$ cat src/rtl/decoder_stream_pkg.sv
// decoder_stream_pkg: shared defaults, FSM states and helpers for decoder_stream_encoder.
package decoder_stream_pkg;
    localparam int WIDTH_DEFAULT = 32;
    localparam int IDX_W_DEFAULT = 5;

    typedef enum logic {IDLE, EMIT} enc_state_t;

    function automatic logic is_onehot(input logic [WIDTH_DEFAULT-1:0] w);
        return (w != '0) && ((w & (w - WIDTH_DEFAULT'(1))) == '0);
    endfunction
endpackage

$ cat src/rtl/decoder_stream_encoder_if.sv
// decoder_stream_encoder_if: request-word input stream and index output stream.
interface decoder_stream_encoder_if #(
    parameter int WIDTH = 32,
    parameter int IDX_W = 5
);
    logic             in_valid;
    logic             in_ready;
    logic [WIDTH-1:0] in_word;
    logic             out_valid;
    logic             out_ready;
    logic [IDX_W-1:0] out_idx;
    logic             out_last;
    logic             out_zero;
    logic             busy;

    modport master (
        output in_valid, in_word, out_ready,
        input  in_ready, out_valid, out_idx, out_last, out_zero, busy
    );
    modport slave (
        input  in_valid, in_word, out_ready,
        output in_ready, out_valid, out_idx, out_last, out_zero, busy
    );
endinterface

$ cat src/rtl/decoder_stream_encoder_ffs_lsb.sv
// ffs_lsb: find-first-set priority scan, bit 0 has highest priority.
module ffs_lsb #(
    parameter int WIDTH = 32,
    parameter int IDX_W = $clog2(WIDTH)
) (
    input  logic [WIDTH-1:0] vec,
    output logic [IDX_W-1:0] idx,
    output logic             found
);
    always_comb begin
        idx   = '0;
        found = |vec;
        for (int i = WIDTH - 1; i >= 0; i--)
            if (vec[i]) idx = IDX_W'(i);
    end
endmodule

$ cat src/rtl/decoder_stream_encoder.sv
// decoder_stream_encoder: emits the index of every set bit of a captured word, LSB first.
// Optional ENCODER_ONEHOT_CHECK_EN adds a sticky onehot_err flag for non-one-hot captures.
module decoder_stream_encoder
    import decoder_stream_pkg::*;
#(
    parameter int WIDTH = WIDTH_DEFAULT,
    parameter int IDX_W = $clog2(WIDTH)
) (
    input logic clk,
    input logic rst,
    decoder_stream_encoder_if.slave bus
`ifdef ENCODER_ONEHOT_CHECK_EN
    ,
    output logic onehot_err
`endif
);
    enc_state_t       state, state_n;
    logic [WIDTH-1:0] pending, pending_n;
    logic             zero_flag, zero_n;
    logic [IDX_W-1:0] idx;
    logic             found;
    logic             capture;

    ffs_lsb #(.WIDTH(WIDTH), .IDX_W(IDX_W)) u_ffs (.vec(pending), .idx(idx), .found(found));

    assign capture       = (state == IDLE) && bus.in_valid;
    assign bus.in_ready  = (state == IDLE);
    assign bus.out_valid = (state == EMIT);
    assign bus.busy      = (state == EMIT);
    assign bus.out_idx   = idx;
    assign bus.out_zero  = zero_flag;
    // pending is zero outside EMIT, so found gates the single-bit test there
    assign bus.out_last  = zero_flag | (found && ((pending & (pending - WIDTH'(1))) == '0));

    always_ff @(posedge clk or negedge rst) begin
        if (!rst) begin
            state     <= IDLE;
            pending   <= '0;
            zero_flag <= 1'b0;
        end else begin
            state     <= state_n;
            pending   <= pending_n;
            zero_flag <= zero_n;
        end
    end

    always_comb begin
        state_n   = state;
        pending_n = pending;
        zero_n    = zero_flag;
        if (capture) begin
            state_n   = EMIT;
            pending_n = bus.in_word;
            zero_n    = (bus.in_word == '0);
        end else if (state == EMIT && bus.out_ready) begin
            pending_n = pending & ~(WIDTH'(1) << idx);
            if (bus.out_last) begin
                state_n   = IDLE;
                pending_n = '0;
                zero_n    = 1'b0;
            end
        end
    end

`ifdef ENCODER_ONEHOT_CHECK_EN
    always_ff @(posedge clk or negedge rst) begin
        if (!rst) onehot_err <= 1'b0;
        else if (capture && !is_onehot(WIDTH_DEFAULT'(bus.in_word))) onehot_err <= 1'b1;
    end
`endif
endmodule

$ cat src/flat_wrapper.sv
// flat-port wrapper written by rule: the top's interface ports become plain ports
module decoder_stream_encoder_flat import decoder_stream_pkg::*;
#(
    parameter int WIDTH = WIDTH_DEFAULT,
    parameter int IDX_W = $clog2(WIDTH)
)
  (clk, rst, bus_in_valid, bus_in_word, bus_out_ready, bus_in_ready, bus_out_valid, bus_out_idx, bus_out_last, bus_out_zero, bus_busy);
  decoder_stream_encoder_if #(.WIDTH(WIDTH), .IDX_W(IDX_W)) bus_i ();
  input logic clk;
  input logic rst;
  input wire logic [$bits(bus_i.in_valid)-1:0] bus_in_valid;
  input wire logic [$bits(bus_i.in_word)-1:0] bus_in_word;
  input wire logic [$bits(bus_i.out_ready)-1:0] bus_out_ready;
  output wire logic [$bits(bus_i.in_ready)-1:0] bus_in_ready;
  output wire logic [$bits(bus_i.out_valid)-1:0] bus_out_valid;
  output wire logic [$bits(bus_i.out_idx)-1:0] bus_out_idx;
  output wire logic [$bits(bus_i.out_last)-1:0] bus_out_last;
  output wire logic [$bits(bus_i.out_zero)-1:0] bus_out_zero;
  output wire logic [$bits(bus_i.busy)-1:0] bus_busy;
  assign bus_i.in_valid = bus_in_valid;
  assign bus_i.in_word = bus_in_word;
  assign bus_i.out_ready = bus_out_ready;
  assign bus_in_ready = bus_i.in_ready;
  assign bus_out_valid = bus_i.out_valid;
  assign bus_out_idx = bus_i.out_idx;
  assign bus_out_last = bus_i.out_last;
  assign bus_out_zero = bus_i.out_zero;
  assign bus_busy = bus_i.busy;
  decoder_stream_encoder #(.WIDTH(WIDTH), .IDX_W(IDX_W)) u_core (.clk(clk), .rst(rst), .bus(bus_i));
endmodule
$ cat config.mk
export PLATFORM = asap7
export DESIGN_NAME = decoder_stream_encoder_flat
export DESIGN_NICKNAME = d
export VERILOG_FILES = /design/src/rtl/decoder_stream_pkg.sv /design/src/rtl/decoder_stream_encoder_if.sv /design/src/rtl/decoder_stream_encoder_ffs_lsb.sv /design/src/rtl/decoder_stream_encoder.sv /design/src/flat_wrapper.sv
export SDC_FILE = /design/constraint.sdc
export NUM_CORES = 1
export LEC_CHECK = 0
export BUFFER_PORTS_ARGS = -buffer_cell BUFx3_ASAP7_75t_R
export CAP_MARGIN = 40
export CORE_UTILIZATION = 31
export CORNER = BC
export CTS_CLUSTER_DIAMETER = 15
export DETAILED_ROUTE_END_ITERATION = 7
export GPL_TIMING_DRIVEN = 0
export PLACE_DENSITY_LB_ADDON = 0.12
export REMOVE_ABC_BUFFERS = 1
export SYNTH_ARGS = -nofsm -noshare
export SYNTH_HDL_FRONTEND = slang
export SYNTH_HIERARCHICAL = 1
export SYNTH_MINIMUM_KEEP_SIZE = 0
export SYNTH_SLANG_ARGS = --single-unit
$ cat constraint.sdc
# times in ps, capacitances in fF
create_clock -name clk -period 290 [get_ports clk]
set_input_delay 29 -clock clk [delete_from_list [all_inputs] [get_ports clk]]
set_output_delay 29 -clock clk [all_outputs]
set_load 0.5 [all_outputs]
-- After elaboration in Yosys (flattened, before gate mapping)
Index checks and enable logic that the tools add are counted.
- $add $sub $neg: 1
- shift operators: 1
- multiplexer cells: 39
- bitwise logic cells: 5
- reductions and logical operators: 9
- operators by type and width (operator ; number):
    $mux W5 ; 32
    $mux W32 ; 3
    $and A32 B32 Y32 ; 2
    $logic_not A32 Y1 ; 2
    $not A32 Y32 ; 1
    $reduce_or A32 Y1 ; 1
    $shl A1 B5 Y32 const A ; 1
    $sub A32 B1 Y32 const B ; 1
    $mux W1 ; 4
    $reduce_bool A2 Y1 ; 2
    $logic_and A1 B1 Y1 ; 3
    $reduce_and A2 Y1 ; 1
    $not A1 Y1 ; 1
    $or A1 B1 Y1 ; 1
- register bits: 34
- input port bits: 36
- output and inout port bits: 10

-- Logic depth before layout (Yosys ltp)
- word-level depth: 38
- mapped depth: 16
- depth with buffers taken out: 15

-- By module
The synthesis kept the hierarchy.
- by module, submodules not included (module ; times used ; cells an instance ; area each (µm²) ; sequential area each (µm²)):
    decoder_stream_encoder ; 1 ; 318 ; 40.984 ; 12.889
    ffs_lsb ; 1 ; 76 ; 6.736 ; 0.000

-- Worst setup path before layout
OpenSTA, ideal clock, no wires.
- kind: reg-to-reg
- start point: register u_core.pending[26]
- end point: register u_core.pending[29]
- arrival: 293.3 ps
- setup slack: -18.0 ps
- stages on the path, launching flop included: 17
- buffers on the path: 1
- cell sequence: DFFASRHQNx1 -> INVx1 -> OR2x2 -> AO21x1 -> AO21x1 -> AO21x1 -> AOI211x1 -> OR3x1 -> AOI211x1 -> OA211x2 -> BUFx2 -> INVx1 -> AND3x1 -> AND3x1 -> OR3x1 -> INVx1 -> AO21x2
- longest elaborated chain between the ends: 33
- ends and longest elaborated chain (item ; line ; RTL):
    from (decl) ; decoder_stream_encoder.sv:18 ; logic [WIDTH-1:0] pending, pending_n;
    from (signal assigned) ; decoder_stream_encoder.sv:42 ; pending <= pending_n;
    $mux W5 (27 in series) ; decoder_stream_encoder_ffs_lsb.sv:14 ; if (vec[i]) idx = IDX_W'(i);
    net bus_out_idx[1] ; flat_wrapper.sv:16 ; output wire logic [$bits(bus_i.out_idx)-1:0] bus_out_idx;
    $shl A1 B5 Y32 ; decoder_stream_encoder.sv:56 ; pending_n = pending & ~(WIDTH'(1) << idx);
    $not A32 Y32 ; decoder_stream_encoder.sv:56 ;
    $and A32 B32 Y32 ; decoder_stream_encoder.sv:56 ;
    $mux W32 ; decoder_stream_encoder.sv:57 ; if (bus.out_last) begin
    $mux W32 ; decoder_stream_encoder.sv:55 ; end else if (state == EMIT && bus.out_ready) begin
    $mux W32 ; decoder_stream_encoder.sv:51 ; if (capture) begin
The timed path passes the listed nets, and every way through them passes these cells. The select of a mux whose other input is x is not followed.
A chain may end at the register's enable or synchronous reset.

-- Final worst setup path
- start point: register u_core.pending[6]
- end point: output bus_out_last
- RTL lines (item ; line ; RTL):
    $reduce_or A32 Y1 ; decoder_stream_encoder_ffs_lsb.sv:12 ; found = |vec;
    net u_core.found ; decoder_stream_encoder.sv:21 ; logic found;
    $logic_and A1 B1 Y1 ; decoder_stream_encoder.sv:33 ; assign bus.out_last = zero_flag | (found && ((pending & (pending - WIDTH'(1))) == '0));
    $or A1 B1 Y1 ; decoder_stream_encoder.sv:33 ;
    to (decl) ; flat_wrapper.sv:17 ; output wire logic [$bits(bus_i.out_last)-1:0] bus_out_last;
The timed path passes the listed nets, and every way through them passes these cells.

==> flow_summary.yaml <==
outcome:
  outcome: "finished with violations"
  violations: "negative setup slack"
worst_setup_path:
  crit_slowest_cell: "DFFASRHQNx1"
  r2r_slack_ps: -29
  critical_path_class: "flop to primary output"
  cp_data_arrival_time_ps: 292
  rr_startpoint: "u_core/pending[6]$_DFFE_PN0P_"
  cp.required_ps: 261
  startpoint_type: "flop"
  slowest_delay_ps: 47
  ff2ff_path_depth: 12
  crit_fanout: 2
  r2r_end: "u_core/pending[3]$_DFFE_PN0P_"
  path_cells: "INVx2 > OR4x2 > OR5x1 > NOR2x1 > AND3x1 > INVx1 > OA21x2 > AND5x1 > AND5x2 > NAND3x2 > NAND2x1 > BUFx3"
  endpoint_kind: "primary output"
timing:
  clock_skew_ps: 3.68
  slew_viol_final: 0
  hold_ws_ps: 5.16
  setup_ws_ps: -31.4
  setup_viol: 32
  tightest_slew_ps: 139
  grt_setup_unrepaired: "yes"
  hold_viol: 0
  period_needed_ps: 321
  relSlewSlack: 0.565
  fin_crit_sh: 1.11
  fmax_mhz: 3110
global_route:
  grt_pass1_vias: 4178
  grt_max_degree: 35
  grt_overflow: 0
  grtUsageTotal: 0.0908
  grt_pass1_wl_um: 2340
routing:
  wl_per_cell_um: 2.64
  drt_iter0_drc: 121
  drcViolationCount: 0
  postRouteAntennaNets: 0
  drtPass1Iterations: 4
  viasPerCell: 7.93
  num_vias: 4737
  wl_um: 1570
floorplan:
  io_pins: 46
  rows: 45
  dieWidth_um: 14.4
  fp.dieH_um: 14.4
  dieArea_um2: 208
  initial_core_util: 0.318
  core_area_um2: 150
layout:
  fin_cells: 597
  fin_nets: 542
  final_common_cell: "BUFx3"
  drive_gt1_frac: 0.408
  syn2layout_area_growth_pct: 26.3
  insertedDiodeCount: 0
  final_cell_mix: "89 x BUFx3, 50 x INVx1, 34 x DFFASRHQNx1, 34 x TIEHIx1, 32 x AO32x1"
  utilization: 0.401
yosys:
  ys_seq_area_frac: 0.270
  synth.cell_area_um2: 47.7
  yosys_warnings: 34
  ys_async_sr_fraction: 1.00
  ys_ff_latch: 34
  synth_ff_type: "DFFASRHQNx1"
  syn_inst: 394
  ys_types: 39
  syn-mean-instance-area_um2: 0.121
clock_tree:
  tritoncts: "done"
  cts_inserted_buffers: 5
  clkTransAtPathRegs_ps: 17
  cts_sinks: 34
  htreeDepth: 2
  clk_latency_ps: 43
  clockBufferDepth: 2
  root_buffer: "BUFx4"
place:
  io_buffers: 45
  routabilityCongestion: 0.564
  dp_hpwl_um: 1080
  dp_cells: 536
worst_hold_path:
  hp-class: "primary input to async pin"
job:
  maxCapViolations: 0
-- worst max path at each step --
stage                              startpoint                             end  cells after the start
2_1_floorplan  u_core/pending[30]$_DFFE_PN0P_  u_core/pending[30]$_DFFE_PN0P_                     14
3_3_place_gp   u_core/pending[30]$_DFFE_PN0P_  u_core/pending[30]$_DFFE_PN0P_                     14
3_5_place_dp   u_core/pending[30]$_DFFE_PN0P_  u_core/pending[30]$_DFFE_PN0P_                     14
4_1_cts         u_core/pending[4]$_DFFE_PN0P_                    bus_out_last                      9
5_1_grt         u_core/pending[6]$_DFFE_PN0P_                    bus_out_last                     12
6_report        u_core/pending[6]$_DFFE_PN0P_                    bus_out_last                     12
-- Yosys cell counts (5+ instances only) --
cell type | n | area (µm²)
INVx1 | 61 | 2.67
DFFASRHQNx1 | 34 | 12.9
AO32x1 | 32 | 3.73
AO21x2 | 29 | 2.96
AND3x1 | 26 | 2.27
AO21x1 | 26 | 2.27
BUFx2 | 19 | 1.39
AND4x1 | 16 | 1.63
AOI211x1 | 16 | 2.80
NOR2x1 | 15 | 1.31
OR3x1 | 13 | 1.14
OR4x1 | 11 | 1.12
OA211x2 | 10 | 1.17
AND5x1 | 9 | 1.05
AND2x2 | 8 | 0.700
OR5x1 | 8 | 0.933
NAND2x1 | 7 | 0.612
AOI21x1 | 6 | 0.700
OA21x2 | 6 | 0.612
OA22x2 | 6 | 0.875
OR2x2 | 5 | 0.437
-- layer usage --
layer	up-vias	global-route usage	wire, µm
M1	1693	-	-
M2	2694	0.218	650
M3	314	0.179	746
M4	36	0.0237	138
M5	0	0.0197	39
M6	0	0	0
M7	-	0	0
-- per-stage QoR --
step / setup slack (ps) / setup TNS (ps) / instance area, µm²
after CTS: -29.3 / -453 / 59.6
after global routing: -41.0 / -864 / 60.3
after detailed placement: -70.2 / -1612 / 53.6
after floorplan: -27.2 / -365 / 46.8
final: -31.4 / -566 / 60.3
after global placement: -70.6 / -1604 / 53.3
-- what timing repair did --
| item | CTS | global route |
|---|---|---|
| setup buffers | 49 | 2 |
| hold buffers | 1 | 0 |
| resized for setup | 16 | 11 |
| pin swaps | 18 | 2 |
| gates cloned | 2 | 0 |
| setup endpoints to repair | 38 | 37 |
| hold endpoints to repair | 24 | 0 |
-- state kept, by name (all words and copies together) (netlist names) --
register	count
u_core/bus.busy	1
u_core/bus.out_zero	1
u_core/pending	32
-- cell type report --
class | count | area (µm²)
Fill cell | 823 | 90.0
Multi-Input combinational cell | 272 | 30.4
Sequential cell | 34 | 12.9
Timing Repair Buffer | 97 | 9.00
Inverter | 62 | 2.90
Tap cell | 90 | 2.62
Tie cell | 34 | 1.49
Clock buffer | 8 | 0.991
-- critical path: cells and delay by family (launching register included) --
kind,cells,cell delay (ps)
and+or+nand+nor,8,158
AOI/OAI and AO/OA,1,13
DFF,1,47
buffers and inverters,3,30
-- logic make-up (layout without fill, tap and decap cells) --
logic type | Yosys count | after routing | synth area share
AOI/OAI and AO/OA | 136 | 137 | 0.336
adders and majority gates | 2 | 2 | 0.00550
and+or+nand+nor | 132 | 133 | 0.280
other | 1 | 34 | 0.000917
DFF | 34 | 34 | 0.270
buffers and inverters | 89 | 167 | 0.108
Power is left out: the tool's default activity adds up to more than one toggle a clock period on the data nets, which glitch-free logic cannot reach.
